--- src/rtl/spi_slave.sv ---
// SPI mode-0 byte slave running entirely in the clk domain, with oversampled pins and a one-deep TX buffer.
// Optional SPI_SLAVE_OVERRUN_EN: rd_valid becomes a level acknowledged by rd_ack, with rx_overrun flagging lost bytes.
module spi_slave #(
    parameter int          SYNC_STAGES = 2,
    parameter logic [7:0]  IDLE_BYTE   = 8'h00
) (
    input  logic       clk,
    input  logic       reset,
    input  logic       spi_clk,
    input  logic       cs,
    input  logic       mosi,
    output logic       miso,
    input  logic [7:0] data_wr,
    input  logic       wr_en,
    output logic       tx_ready,
    output logic [7:0] data_rd,
    output logic       rd_valid,
    output logic [1:0] state,
    output logic [2:0] count
`ifdef SPI_SLAVE_OVERRUN_EN
    ,
    input  logic       rd_ack,
    output logic       rx_overrun
`endif
);

    typedef enum logic [1:0] {
        IDLE   = 2'd0,
        SHIFT  = 2'd1,
        RELOAD = 2'd2
    } state_t;

    logic [SYNC_STAGES-1:0] sclk_q;
    logic [SYNC_STAGES-1:0] cs_q;
    logic [SYNC_STAGES-1:0] mosi_q;
    logic                   sclk_prev;
    logic                   cs_prev;
    logic                   sclk_sync;
    logic                   cs_sync;
    logic                   mosi_sync;

    logic sclk_rise;
    logic sclk_fall;
    logic cs_fall;
    logic cs_rise;

    state_t     state_q;
    state_t     state_d;
    logic [2:0] count_q;
    logic [2:0] count_d;
    logic       load_tx;
    logic       shift_tx;
    logic       rx_en;
    logic       byte_done;

    logic [7:0] tx_shift;
    logic [6:0] rx_shift;
    logic [7:0] tx_buf;
    logic       buf_full;

    always_ff @(posedge clk or posedge reset) begin
        if (reset) begin
            sclk_q    <= '0;
            cs_q      <= '1;
            mosi_q    <= '0;
            sclk_prev <= 1'b0;
            cs_prev   <= 1'b1;
        end else begin
            sclk_q    <= {sclk_q[SYNC_STAGES-2:0], spi_clk};
            cs_q      <= {cs_q[SYNC_STAGES-2:0], cs};
            mosi_q    <= {mosi_q[SYNC_STAGES-2:0], mosi};
            sclk_prev <= sclk_q[SYNC_STAGES-1];
            cs_prev   <= cs_q[SYNC_STAGES-1];
        end
    end

    assign sclk_sync = sclk_q[SYNC_STAGES-1];
    assign cs_sync   = cs_q[SYNC_STAGES-1];
    assign mosi_sync = mosi_q[SYNC_STAGES-1];

    // SPI clock edges are qualified with the delayed cs so a byte finishing on the cs-rise clk still lands.
    assign sclk_rise = sclk_sync & ~sclk_prev & ~cs_prev;
    assign sclk_fall = ~sclk_sync & sclk_prev & ~cs_prev;
    assign cs_fall   = ~cs_sync & cs_prev;
    assign cs_rise   = cs_sync & ~cs_prev;

    always_ff @(posedge clk or posedge reset) begin
        if (reset) begin
            state_q <= IDLE;
            count_q <= 3'd0;
        end else begin
            state_q <= state_d;
            count_q <= count_d;
        end
    end

    always_comb begin
        state_d   = state_q;
        count_d   = count_q;
        load_tx   = 1'b0;
        shift_tx  = 1'b0;
        rx_en     = 1'b0;
        byte_done = 1'b0;
        case (state_q)
            IDLE: begin
                if (cs_fall) begin
                    load_tx = 1'b1;
                    count_d = 3'd0;
                    state_d = SHIFT;
                end
            end
            SHIFT: begin
                if (sclk_rise) begin
                    rx_en   = 1'b1;
                    count_d = count_q + 3'd1;
                    if (count_q == 3'd7) begin
                        byte_done = 1'b1;
                        state_d   = RELOAD;
                    end
                end else if (sclk_fall && count_q != 3'd0) begin
                    shift_tx = 1'b1;
                end
            end
            RELOAD: begin
                // The fall that ends bit 7 reloads instead of shifting.
                if (sclk_fall) begin
                    load_tx = 1'b1;
                    count_d = 3'd0;
                    state_d = SHIFT;
                end
            end
            default: begin
                state_d = IDLE;
                count_d = 3'd0;
            end
        endcase
        if (cs_rise) begin
            state_d  = IDLE;
            count_d  = 3'd0;
            load_tx  = 1'b0;
            shift_tx = 1'b0;
        end
    end

    always_ff @(posedge clk or posedge reset) begin
        if (reset) begin
            tx_shift   <= '0;
            rx_shift   <= '0;
            tx_buf     <= '0;
            buf_full   <= 1'b0;
            data_rd    <= '0;
            rd_valid   <= 1'b0;
`ifdef SPI_SLAVE_OVERRUN_EN
            rx_overrun <= 1'b0;
`endif
        end else begin
            if (load_tx) begin
                tx_shift <= buf_full ? tx_buf : IDLE_BYTE;
            end else if (shift_tx) begin
                tx_shift <= {tx_shift[6:0], 1'b0};
            end

            // A load and a write in the same clk: the load wins and the host must retry.
            if (load_tx && buf_full) begin
                buf_full <= 1'b0;
            end else if (wr_en && !buf_full) begin
                tx_buf   <= data_wr;
                buf_full <= 1'b1;
            end

            if (rx_en) begin
                rx_shift <= {rx_shift[5:0], mosi_sync};
            end
            if (byte_done) begin
                data_rd <= {rx_shift, mosi_sync};
            end

`ifdef SPI_SLAVE_OVERRUN_EN
            if (rd_ack) begin
                rd_valid   <= 1'b0;
                rx_overrun <= 1'b0;
            end
            if (byte_done) begin
                rd_valid <= 1'b1;
                if (rd_valid && !rd_ack) begin
                    rx_overrun <= 1'b1;
                end
            end
`else
            rd_valid <= byte_done;
`endif
        end
    end

    assign miso     = (state_q == IDLE) ? 1'b0 : tx_shift[7];
    assign tx_ready = ~buf_full;
    assign state    = state_q;
    assign count    = count_q;

endmodule

--- config.mk ---
export PLATFORM = ihp-sg13g2
export DESIGN_NAME = spi_slave
export DESIGN_NICKNAME = d
export VERILOG_FILES = /design/src/rtl/spi_slave.sv
export SDC_FILE = /design/constraint.sdc
export NUM_CORES = 1
export LEC_CHECK = 0
export CORE_ASPECT_RATIO = 1.5
export CORE_MARGIN = 35
export CORE_UTILIZATION = 25
export CTS_CLUSTER_DIAMETER = 40
export CTS_CLUSTER_SIZE = 7
export DETAILED_ROUTE_END_ITERATION = 8
export DONT_BUFFER_PORTS = 1
export PLACE_DENSITY = 0.51
export SLEW_MARGIN = 20
export SYNTH_ARGS = -nofsm -noshare
export SYNTH_HDL_FRONTEND = slang
export SYNTH_SLANG_ARGS = --single-unit
--- constraint.sdc ---
create_clock -name clk -period 2.1 [get_ports clk]
set_input_delay 0.42 -clock clk [delete_from_list [all_inputs] [get_ports clk]]
set_output_delay 0.42 -clock clk [all_outputs]
set_load 0.02 [all_outputs]
# ---- Yosys cells after proc, flatten, opt, wreduce, memory -nomap -nowiden
# Index checks and enable logic that the tools add are counted.
dict set report op_classes {
  n_mux 30
  n_addsub 1
  eq_ne 7
  reduce_logical 11
  n_bitwise 12
}
# operator n
set ops {}
lappend ops {{$mux 8} 3}
lappend ops {{$mux 1} 15}
lappend ops {{$mux 3} 4}
lappend ops {{$ne 3x3->1 const B} 4}
lappend ops {{$mux 2} 5}
lappend ops {{$pmux 3 s3} 1}
lappend ops {{$and 1x1->1} 6}
lappend ops {{$not 1->1} 6}
lappend ops {{$pmux 2 s3} 1}
lappend ops {{$reduce_and 4->1} 1}
lappend ops {{$reduce_bool 2->1} 2}
lappend ops {{$add 3x1->3 const B} 1}
lappend ops {{$eq 3x3->1 const B} 1}
lappend ops {{$logic_and 1x1->1} 3}
lappend ops {{$reduce_and 3->1} 1}
lappend ops {{$reduce_bool 3->1} 1}
lappend ops {{$eq 2x1->1 const B} 1}
lappend ops {{$eq 2x2->1 const B} 1}
lappend ops {{$logic_not 2->1} 1}
lappend ops {{$pmux 1 s2} 1}
lappend ops {{$reduce_and 2->1} 1}
lappend ops {{$logic_not 1->1} 1}
dict set report totals {
  wordCells 74
  inputBits 14
  regBits 46
  out_inout_bits 16
}

# ---- Logic depth before layout (Yosys ltp)
# Gate-level depths: netlist (run 1).
dict set report depth {
  word_depth 10
  ltp_mapped 6
  mapped_depth_nobuf 4
}

# ---- Least setup slack after synthesis (run 1)
# No wires, ideal clock.
dict set report synth_timing {
  kind {flip-flop to flip-flop}
  from {register state_q[1] (netlist: state[1])}
  to {register data_rd[0]}
  period_less_slack_ns 1.125
  arrival_ns 1.007
  stages_incl_launch_ff 7
  setup_ns 0.119
  slack_ns 0.975
  cell_sequence {dfrbpq_1 nand2b_2 or3_1 buf_4 or2_1 buf_8 mux2_1}
}
dict set report synth_via {
  elab_chain_cells 2
}
# element line
set synth_lines {}
lappend synth_lines {{start, declared} 47} ;# state_t state_q;
lappend synth_lines {{start signal, assigned} 92} ;# state_q <= state_d;
lappend synth_lines {{$eq 2x1->1} 104} ;# case (state_q)
lappend synth_lines {{$mux 1} 104}
lappend synth_lines {{end signal, assigned} 175} ;# data_rd <= {rx_shift, mosi_sync};
lappend synth_lines {{end, declared} 16} ;# output logic [7:0] data_rd,
# No other way between the ends.
# A chain may end at the register's enable or synchronous reset.

# ---- Worst setup path in the final report (run 1)
dict set report layout_timing {
  from {register state_q[0] (netlist: state[0])}
  to {register data_rd[5]}
}
# Same word-level chain as after synthesis.

==> results of run 1 <==
## critical path, stage by stage (launching register included)
cell and delay (ps):
dfrbpq_1 300, nand2b_2 140, or3_1 290, or2_1 200
buf_1 160, mux2_1 160
## where the power goes
group	switching (mW)	internal (mW)
registers	0.110	1.51
clock network	0.214	0.317
logic	0.120	0.208
## worst max path at each step
stage                         start                 endpoint  slack, ps  cells past startpoint
5_1_grt        state[1]$_DFFE_PP0P_  tx_shift[5]$_DFFE_PP0P_        620                      6
4_1_cts        state[0]$_DFFE_PP0P_   data_rd[5]$_DFFE_PP0P_        700                      5
2_1_floorplan                 reset     buf_full$_DFFE_PP0P_        670                      1
6_report       state[0]$_DFFE_PP0P_   data_rd[5]$_DFFE_PP0P_        730                      5
3_5_place_dp   state[0]$_DFFE_PP0P_   data_rd[5]$_DFFE_PP0P_        720                      5
3_3_place_gp   state[0]$_DFFE_PP0P_   data_rd[7]$_DFFE_PP0P_        740                      5
## stage by stage
step	utilization	worst slack [ps]	area, µm²	hold slack [ps]	std cells
floorplan	-	669	3650	184	158
global placement	0.259	741	3660	185	164
detailed placement	0.259	716	3660	186	164
CTS	0.275	702	3890	194	175
global route	0.275	619	3890	197	175
finish	0.275	726	3890	193	175
## area by class of cell
class,instances,area [µm²],share of cell area
Clock buffer,9,212,0.0546
Inverter,10,54.4,0.0140
Timing Repair Buffer,13,94.3,0.0243
Clock inverter,2,10.9,0.00280
Multi-Input combinational cell,95,1260,0.324
Sequential cell,46,2250,0.580
## registers in the layout (all words and copies together) (netlist names), 3 cells and up
signal,cells
tx_buf,8
tx_shift,8
count,3
rx_shift,7
data_rd,8
## kinds of logic (layout without fill, tap and decap cells)
| group | count (synthesis) | in the layout |
|---|---|---|
| AOI/OAI and AO/OA | 14 | 14 |
| buffers and inverters | 17 | 34 |
| and+or+nand+nor | 42 | 42 |
| DFF | 46 | 46 |
| muxes | 39 | 39 |
## per-layer routing
layer | up-vias | share of wire | global-route usage
Metal2 | 507 | 0.53 | 0.0560
Metal3 | 14 | 0.46 | 0.0373
Metal1 | 620 | - | -
Metal4 | 0 | 0.0071 | 0
Metal5 | - | 0 | 0
## cells in the final DEF (no fill, tap or decap), drive strengths merged
| cell | count |
|---|---|
| buf | 22 |
| nand2 | 6 |
| mux2 | 39 |
| dfrbpq | 46 |
| o21ai | 5 |
| and4 | 1 |
| nand3b | 3 |
| nor2b | 3 |
| a22oi | 2 |
| or2 | 2 |
| a21oi | 4 |
| inv | 12 |
| a221oi | 1 |
| a21o | 2 |
| nor4 | 1 |
| nand3 | 2 |
| or3 | 2 |
| nor3 | 3 |
| nand2b | 3 |
| and3 | 1 |
| nor2 | 3 |
| and2 | 10 |
| or4 | 2 |
==> flow_summary_export.csv, run 1 <==
group,metric,value,unit
run_status,status,"completed",
place,port_buffers,0,
global_route,grt_pass1_wl,8810,µm
synthesis,ys_seq_area_frac,0.617,
detailed_routing,drcViolationCount,0,
place,dp_hpwl,4630,µm
worst_hold_path,holdPathEnd,"sclk_q[1]$_DFF_PP0_",
die,core,14100,µm²
power,power,2.48,mW
die,fp.dieH,218,µm
synthesis,synth_mux_area_frac,0.194,
sta,slew_viol_final,0,
sta,relSlewSlack,0.916,
global_route,antenna_found_initial,0,
synthesis,synth_fp_nets,172,
die,io_pins,30,
sta,finClkSkew,3.13,ps
detailed_routing,vias_per_cell,6.52,
critical_path,reg2reg_to,"data_rd[5]$_DFFE_PP0P_",
cells_and_area,syn_to_final_growth,6.36,%
cells_and_area,drive_gt1_frac,0.0571,
sta,max_freq,728,MHz
power,powerDensity,637,nW/µm²
synthesis,netlist_area,3650,µm²
synthesis,synth_top_area_frac,0.617,
synthesis,yosys.area.top_type,"dfrbpq_1",
power,leakage,657,nW
synthesis,synth_compound_area_frac,0.0392,
synthesis,avgSynthCellArea,23.1,µm²
die,die_w,169,µm
critical_path,cp_max_fo,8,
clock_tree,h-tree-depth,3,
worst_hold_path,min_delay_path_depth,0,
synthesis,synth_top_flop_cell,"dfrbpq_1",
critical_path,ff2ff_path_depth,5,
clock_tree,post_cts_resized,0,
die,tapCellCount,0,
synthesis,synthTopCellsByArea,"dfrbpq_1, mux2_1, and2_1",
detailed_routing,num_vias,1141,
sta,drv_fanout,0,
critical_path,worstSetupStartpointType,"flip-flop",
sta,rsz0062_at_grt,"no",
detailed_routing,dr.pass1.iters,4,
sta,finalCriticalPeriod,1370,ps
die,die_area,36800,µm²
clock_tree,cts_max_path_buffers,2,
worst_hold_path,hold_class,"reg2reg",
sta,hold_viol_final,0,
clock_tree,root_buffer,"buf_8",
clock_tree,clkLatencyLatePin,170,ps
power,ir_drop,5.15,mV
global_route,grt-ovfl-total,0,
critical_path,arrival,1430,ps
sta,finalSetupViolations,0,
sta,worstMarginPinSlew,211,ps
clock_tree,cts_tree,"built",
die,initial_utilization,0.259,
place,gp_congestion,0.478,
clock_tree,cts_hold_buffers,0,
synthesis,synth_comb_area_leader,"multiplexers",
synthesis,synth_xor_area_frac,0,
critical_path,reg2reg_from,"state[0]$_DFFE_PP0P_",
worst_hold_path,hp-start,"sclk_q[0]$_DFF_PP0_",
synthesis,synth_seq_cells,46,
die,rows,38,
synthesis,yosys.area_share.simple,0.112,
cells_and_area,diodes,0,
clock_tree,cts_setup_buffers,0,
synthesis,synth_cell_types,27,
critical_path,cp.required,2150,ps
clock_tree,cts_buffers,9,
detailed_routing,wl_metal2,3080,µm
synthesis,synth_cells,158,
critical_path,critPathKind,"reg2reg",
clock_tree,cts_sinks,46,
critical_path,regToRegSetupSlack,730,ps
synthesis,synth_most_common_cell,"dfrbpq_1",
clock_tree,path_clk_slew,30,ps
cells_and_area,final_nets,189,
global_route,grt_pass1_vias,1198,
synthesis,synth_top_cells_by_count,"dfrbpq_1, mux2_1, and2_1, inv_1, nand2_1",
sta,finalSetupTns,0,ps
detailed_routing,wl_per_cell,33.2,µm
detailed_routing,routed-wl-metal4,41,µm
detailed_routing,antenna_left,0,
detailed_routing,wl,5810,µm
sta,period_share,0.654,
cells_and_area,fillerInstances,951,
global_route,grtUsageTotal,0.0229,
global_route,grt_max_degree,9,
detailed_routing,first_iter_violations,40,
detailed_routing,metal3_wirelength,2680,µm
critical_path,critPathCaptureType,"flip-flop",
synthesis,yosysWarnings,1,
flow_run,maxCapViolations,0,
No activity file was read; power rests on OpenSTA's default activity.
==> run 2: changes to the inputs <==
--- a/config.mk
+++ b/config.mk
@@ -5,6 +5,7 @@
 export SDC_FILE = /design/constraint.sdc
 export NUM_CORES = 1
 export LEC_CHECK = 0
+export ABC_AREA = 1
 export CORE_ASPECT_RATIO = 1.5
 export CORE_MARGIN = 35
 export CORE_UTILIZATION = 25
@@ -12,7 +13,7 @@
 export CTS_CLUSTER_SIZE = 7
 export DETAILED_ROUTE_END_ITERATION = 8
 export DONT_BUFFER_PORTS = 1
-export PLACE_DENSITY = 0.51
+export PLACE_DENSITY = 0.53
 export SLEW_MARGIN = 20
 export SYNTH_ARGS = -nofsm -noshare
 export SYNTH_HDL_FRONTEND = slang
==> constraint.sdc (replaced) <==
create_clock -name clk -period 1.2 [get_ports clk]
set_input_delay 0.24 -clock clk [delete_from_list [all_inputs] [get_ports clk]]
set_output_delay 0.24 -clock clk [all_outputs]
set_load 0.02 [all_outputs]
==> run 2 against run 1 <==
Effect of this change:
- power grew 72%
- final cell count grew 23%
- combinational power grew 76%
- critical endpoint is now data_rd[0]$_DFFE_PP0P_
- sequential share of layout area grew 0.24 points
- critical path depth is the same
- global-route usage grew 0.12 points
- count of clock-buffer cells in the layout is the same
==> flow_summary_export.csv, run 2 <==
group,metric,value,unit
cells_and_area,drive_gt1_frac,0.102,
detailed_routing,routed-wl-metal4,48,µm
power,power,4.27,mW
cells_and_area,layout_common_cells,"dfrbpq_1, nand2_1, o21ai_1, buf_1, inv_1",
die,fp.dieH,215,µm
synthesis,synth_seq_cells,46,
cells_and_area,multi_input_area,1090,µm²
die,initial_utilization,0.260,
sta,max_freq,933,MHz
detailed_routing,wl_metal2,2920,µm
clock_tree,cts_sinks,46,
sta,worstMarginPinSlew,256,ps
synthesis,avgSynthCellArea,18.9,µm²
critical_path,arrival,1120,ps
critical_path,path_cells,"nand3b_1 > nor2_2 > nand2_2 > buf_1 > mux2_1",
power,leakage,612,nW
cells_and_area,fin_util,0.288,
sta,drv_fanout,0,
synthesis,netlist_area,3490,µm²
synthesis,yosysWarnings,1,
critical_path,cp.required,1250,ps
global_route,grt-ovfl-total,0,
power,powerDensity,1100,nW/µm²
critical_path,cp_top_family,"simple AND/OR/NAND/NOR gates",
cells_and_area,final_nets,230,
synthesis,synth_xor_area_frac,0,
clock_tree,post_cts_resized,0,
critical_path,cpPeakStageDelay,210,ps
die,die_w,167,µm
clock_tree,h-tree-depth,3,
synthesis,synth_compound_area_frac,0.0909,
cells_and_area,syn_to_final_growth,10.8,%
sta,relSlewSlack,0.898,
die,rows,37,
sta,finClkSkew,2.29,ps
clock_tree,clkLatencyLatePin,170,ps
detailed_routing,first_iter_violations,39,
synthesis,synth_comb_area_leader,"simple AND/OR/NAND/NOR gates",
synthesis,synth_top_cells_by_count,"dfrbpq_1, nand2_1, o21ai_1",
sta,hold_viol_final,0,
clock_tree,path_clk_slew,30,ps
critical_path,cp_max_fo,6,
global_route,grt_pass1_wl,9170,µm
sta,finalCriticalPeriod,1070,ps
sta,finalSetupViolations,0,
synthesis,synth_fp_nets,199,
cells_and_area,diodes,0,
detailed_routing,dr.pass1.iters,4,
clock_tree,cts_tree,"built",
global_route,grt_max_degree,9,
detailed_routing,num_vias,1258,
clock_tree,cts_setup_buffers,0,
synthesis,synth_cells,185,
cells_and_area,final_common_cell,"dfrbpq_1",
sta,holdWs,97.9,ps
run_status,status,"completed",
place,dp_hpwl,4670,µm
synthesis,yosys.area.top_type,"dfrbpq_1",
global_route,antenna_found_initial,0,
synthesis,synth_cell_types,18,
detailed_routing,antenna_left,0,
global_route,grt_pass1_vias,1349,
sta,rsz0062_at_grt,"no",
critical_path,crit_slowest_cell,"dfrbpq_1",
sta,period_share,0.893,
place,port_buffers,0,
flow_run,maxCapViolations,0,
clock_tree,cts_buffers,9,
die,io_pins,30,
clock_tree,root_buffer,"buf_8",
synthesis,synth_top_flop_cell,"dfrbpq_1",
detailed_routing,vias_per_cell,5.82,
global_route,grtUsageTotal,0.0241,
detailed_routing,wl_per_cell,27.3,µm
cells_and_area,fillerInstances,907,
critical_path,critPathKind,"reg2reg",
place,gp_congestion,0.489,
detailed_routing,wl,5890,µm
synthesis,synth_mux_area_frac,0.0468,
detailed_routing,metal3_wirelength,2920,µm
critical_path,worstSetupStartpointType,"flip-flop",
critical_path,critPathCaptureType,"flip-flop",
synthesis,ys_seq_area_frac,0.645,
detailed_routing,drcViolationCount,0,
worst_hold_path,hold_class,"in2reg",
synthesis,yosys.area_share.simple,0.175,
cells_and_area,reg.largest.list,"data_rd (8), tx_buf (8), tx_shift (8)",
synthesis,synth_top_area_frac,0.645,
clock_tree,cts_hold_buffers,0,
sta,finalSetupTns,0,ps
critical_path,worst-path-buf-inv,1,
power,ir_drop,8.13,mV
synthesis,synth_most_common_cell,"dfrbpq_1",
cells_and_area,register_area,2250,µm²
synthesis,synthTopCellsByArea,"dfrbpq_1, o21ai_1, nand2_1",
die,core,13400,µm²
die,tapCellCount,0,
die,die_area,35800,µm²
sta,slew_viol_final,0,
clock_tree,cts_max_path_buffers,2,
## run 2: cell families after synthesis
logic type	count (synthesis)
buffers and inverters	23
muxes	9
AOI/OAI and AO/OA	35
DFF	46
and+or+nand+nor	72
## run 2: power breakdown
| group | switching (mW) | internal (mW) |
|---|---|---|
| sequential | 0.157 | 2.60 |
| clock | 0.374 | 0.556 |
| combinational | 0.314 | 0.262 |
## run 2: path summary, 6_finish.rpt
check,start,end,slack [ps],depth (start not counted)
setup / recovery,cs_prev$_DFF_PP1_,data_rd[0]$_DFFE_PP0P_,130,5
hold / removal,mosi,mosi_q[0]$_DFF_PP0_,100,0
setup reg to reg,cs_prev$_DFF_PP1_,data_rd[0]$_DFFE_PP0P_,130,5
hold reg to reg,sclk_q[0]$_DFF_PP0_,sclk_q[1]$_DFF_PP0_,190,0
max in group asynchronous,reset,count[0]$_DFFE_PP0P_,570,3
min in group asynchronous,reset,buf_full$_DFFE_PP0P_,260,1
## run 2: final cells by class
type,instances,area share
clock buffer,9,0.0549
inverter,19,0.0281
multi-input combinational,116,0.282
timing repair buffer,24,0.0497
clock inverter,2,0.00281
sequential,46,0.582
## run 2: per-layer routing
metal | part of all wire | vias up | global-route usage
Metal1 | - | 713 | -
Metal2 | 0.50 | 539 | 0.0555
Metal3 | 0.50 | 6 | 0.0423
Metal4 | 0.0081 | 0 | 0
Metal5 | 0 | - | 0
## run 2: through the flow
stage | worst slack (ps) | instances | instance area, µm²
after floorplan | 236 | 185 | 3490
after global routing | 27.0 | 216 | 3870
after detailed placement | 118 | 205 | 3650
after global placement | 124 | 205 | 3650
after CTS | 112 | 216 | 3870
final | 128 | 216 | 3870
==> run 3: changes to the inputs <==
--- a/config.mk
+++ b/config.mk
@@ -13,7 +13,7 @@
 export CTS_CLUSTER_SIZE = 7
 export DETAILED_ROUTE_END_ITERATION = 8
 export DONT_BUFFER_PORTS = 1
-export PLACE_DENSITY = 0.53
+export PLACE_DENSITY = 0.51
 export SLEW_MARGIN = 20
 export SYNTH_ARGS = -nofsm -noshare
 export SYNTH_HDL_FRONTEND = slang
==> constraint.sdc (replaced) <==
create_clock -name clk -period 1 [get_ports clk]
set_input_delay 0 -clock clk [delete_from_list [all_inputs] [get_ports clk]]
set_output_delay 0 -clock clk [all_outputs]
set_load 0.02 [all_outputs]
==> run 3 against run 2 <==
Effect of this change:
- critical path depth is 3 higher
- wire length grew 3.5%
- sequential power is 20% higher
- core utilization up 2.2 points
- clock skew rose by 1.1 ps
- non-clock buffer count is 19 higher
- combinational power increased by 36%
- fmax grew 14%
==> flow_summary_export.csv, run 3 (synthesized netlist as in run 2, its figures left out) <==
group,metric,value,unit
run_status,status,"completed",
sta,period_share,0.941,
global_route,use_metal2,0.0585,
flow_run,maxCapViolations,0,
global_route,grt-ovfl-total,0,
place,dp_hpwl,4830,µm
clock_tree,cts_max_path_buffers,2,
sta,max_freq,1060,MHz
sta,finalWorstSetupSlack,59.0,ps
global_route,use_metal3,0.0416,
power,ir_drop,16.1,mV
power,intPower,4.17,mW
cells_and_area,reg.largest.list,"data_rd (8), tx_buf (8), tx_shift (8)",
global_route,busiest_layer,"Metal2",
cells_and_area,multi_input_area,1120,µm²
critical_path,critPathKind,"reg2reg",
critical_path,cp.required,1050,ps
sta,drv_fanout,0,
clock_tree,path_clk_slew,30,ps
cells_and_area,final_common_cell,"dfrbpq_1",
power,sequentialPowerShare,0.634,
detailed_routing,antenna_left,0,
global_route,grtUsageTotal,0.0246,
cells_and_area,final_nets,249,
critical_path,cp_max_fo,8,
die,rows,37,
die,die_area,35800,µm²
place,port_buffers,0,
die,fp.dieH,215,µm
detailed_routing,wl,6100,µm
global_route,grt_pass1_vias,1391,
detailed_routing,dr.pass1.iters,2,
sta,finalSetupViolations,0,
critical_path,reg2reg_from,"state[1]$_DFFE_PP0P_",
cells_and_area,drive_gt1_frac,0.179,
cells_and_area,diodes,0,
sta,finalCriticalPeriod,941,ps
clock_tree,cts_buffers,9,
sta,rsz0062_at_grt,"yes",
power,powerDensity,1250,nW/µm²
die,core,13400,µm²
clock_tree,clkLatencyLatePin,170,ps
critical_path,cp-startpoint,"state[1]$_DFFE_PP0P_",
global_route,grt_pass1_wl,9250,µm
place,dp.cells,211,
sta,slew_viol_final,0,
detailed_routing,num_vias,1312,
cells_and_area,layout_common_cells,"dfrbpq_1, nand2_1, o21ai_1, buf_1, inv_1",
detailed_routing,drcViolationCount,0,
power,clockPowerShare,0.216,
sta,hold_viol_final,0,
clock_tree,h-tree-depth,3,
die,io_pins,30,
critical_path,critPathCaptureType,"flip-flop",
sta,relSlewSlack,0.902,
clock_tree,cts_sinks,46,
sta,finClkSkew,3.42,ps
place,gp_congestion,0.493,
sta,finalSetupTns,0,ps
cells_and_area,register_area,2260,µm²
critical_path,arrival,1000,ps
global_route,grt_use_metal4,0,
power,power,5.21,mW
detailed_routing,first_iter_violations,25,
cells_and_area,finalInstanceArea,4170,µm²
critical_path,worstSetupStartpointType,"flip-flop",
global_route,grt_max_degree,9,
worst_hold_path,hold_class,"in2async",
detailed_routing,wl_per_cell,25.9,µm
power,leakage,598,nW
detailed_routing,vias_per_cell,5.58,
power,swShare,0.199,
die,initial_utilization,0.260,
power,combPwrFrac,0.150,
place,dpl_cell_area,3700,µm²
power,switchingPower,1.04,mW
clock_tree,root_buffer,"buf_8",
cells_and_area,fin_cells,235,
cells_and_area,fillerInstances,889,
sta,worstMarginPinSlew,245,ps
die,tapCellCount,0,
global_route,antenna_found_initial,0,
die,die_w,167,µm
place,pre_cts_ws,24.1,ps
clock_tree,cts_tree,"built",
cells_and_area,syn_to_final_growth,19.3,%
==> run 3: path summary, 6_finish.rpt <==
path / end / slack, ps / depth (start not counted)
worst min-delay path: tx_buf[5]$_DFFE_PP0P_ / 8 / 1
max in group asynchronous: rx_shift[6]$_DFFE_PP0P_ / 610 / 3
worst min register to register: sclk_q[1]$_DFF_PP0_ / 190 / 0
worst max register to register: tx_shift[1]$_DFFE_PP0P_ / 60 / 8
worst max-delay path: tx_shift[1]$_DFFE_PP0P_ / 60 / 8
min in group clk: tx_buf[0]$_DFFE_PP0P_ / 30 / 2
==> run 3: final cells by class <==
type                       instances  area share
inverter                          19      0.0270
timing repair buffer              43       0.108
multi-input combinational        116       0.268
clock inverter                     2     0.00261
sequential                        46       0.543
clock buffer                       9      0.0510
==> run 3: power groups by stage <==
| stage | Sequential [mW] | Clock (mW) | Combinational, mW |
|---|---|---|---|
| final | 3.30 | 1.12 | 0.783 |
| after global routing | 3.35 | 1.23 | 0.878 |
| after CTS | 3.30 | 1.16 | 0.760 |
| after detailed placement | 3.32 | 0 | 0.730 |
| after global placement | 3.32 | 0 | 0.728 |
| after floorplan | 3.31 | 0 | 0.511 |
==> run 3: repair_timing <==
action | 4_1_cts | 5_1_grt
setup buffers | 0 | 2
resized for setup | 0 | 17
hold endpoints to repair | 11 | 0
setup endpoints to repair | 0 | 21
hold buffers | 11 | 0
==> run 3: routing by layer <==
metal / vias up / routed length, µm
Metal1: 752 / -
Metal2: 554 / 3110
Metal3: 6 / 2930
Metal4: 0 / 57
Metal5: - / 0
==> run 3: metrics by stage <==
| step | util | hold WS, ps |
|---|---|---|
| after floorplan | - | 32.2 |
| after global routing | 0.310 | 16.1 |
| final | 0.310 | 8.46 |
| after CTS | 0.305 | 14.0 |
| after detailed placement | 0.275 | 33.1 |
| after global placement | 0.275 | 33.3 |
==> run 3: worst max-delay path, cell delays in order, from the launching register on <==
cell      delay, ps
dfrbpq_2        200
inv_4            30
nand2_2          50
nor2_2           70
nand3_1         120
buf_8           120
buf_2            70
o21ai_1          80
a21oi_1          70
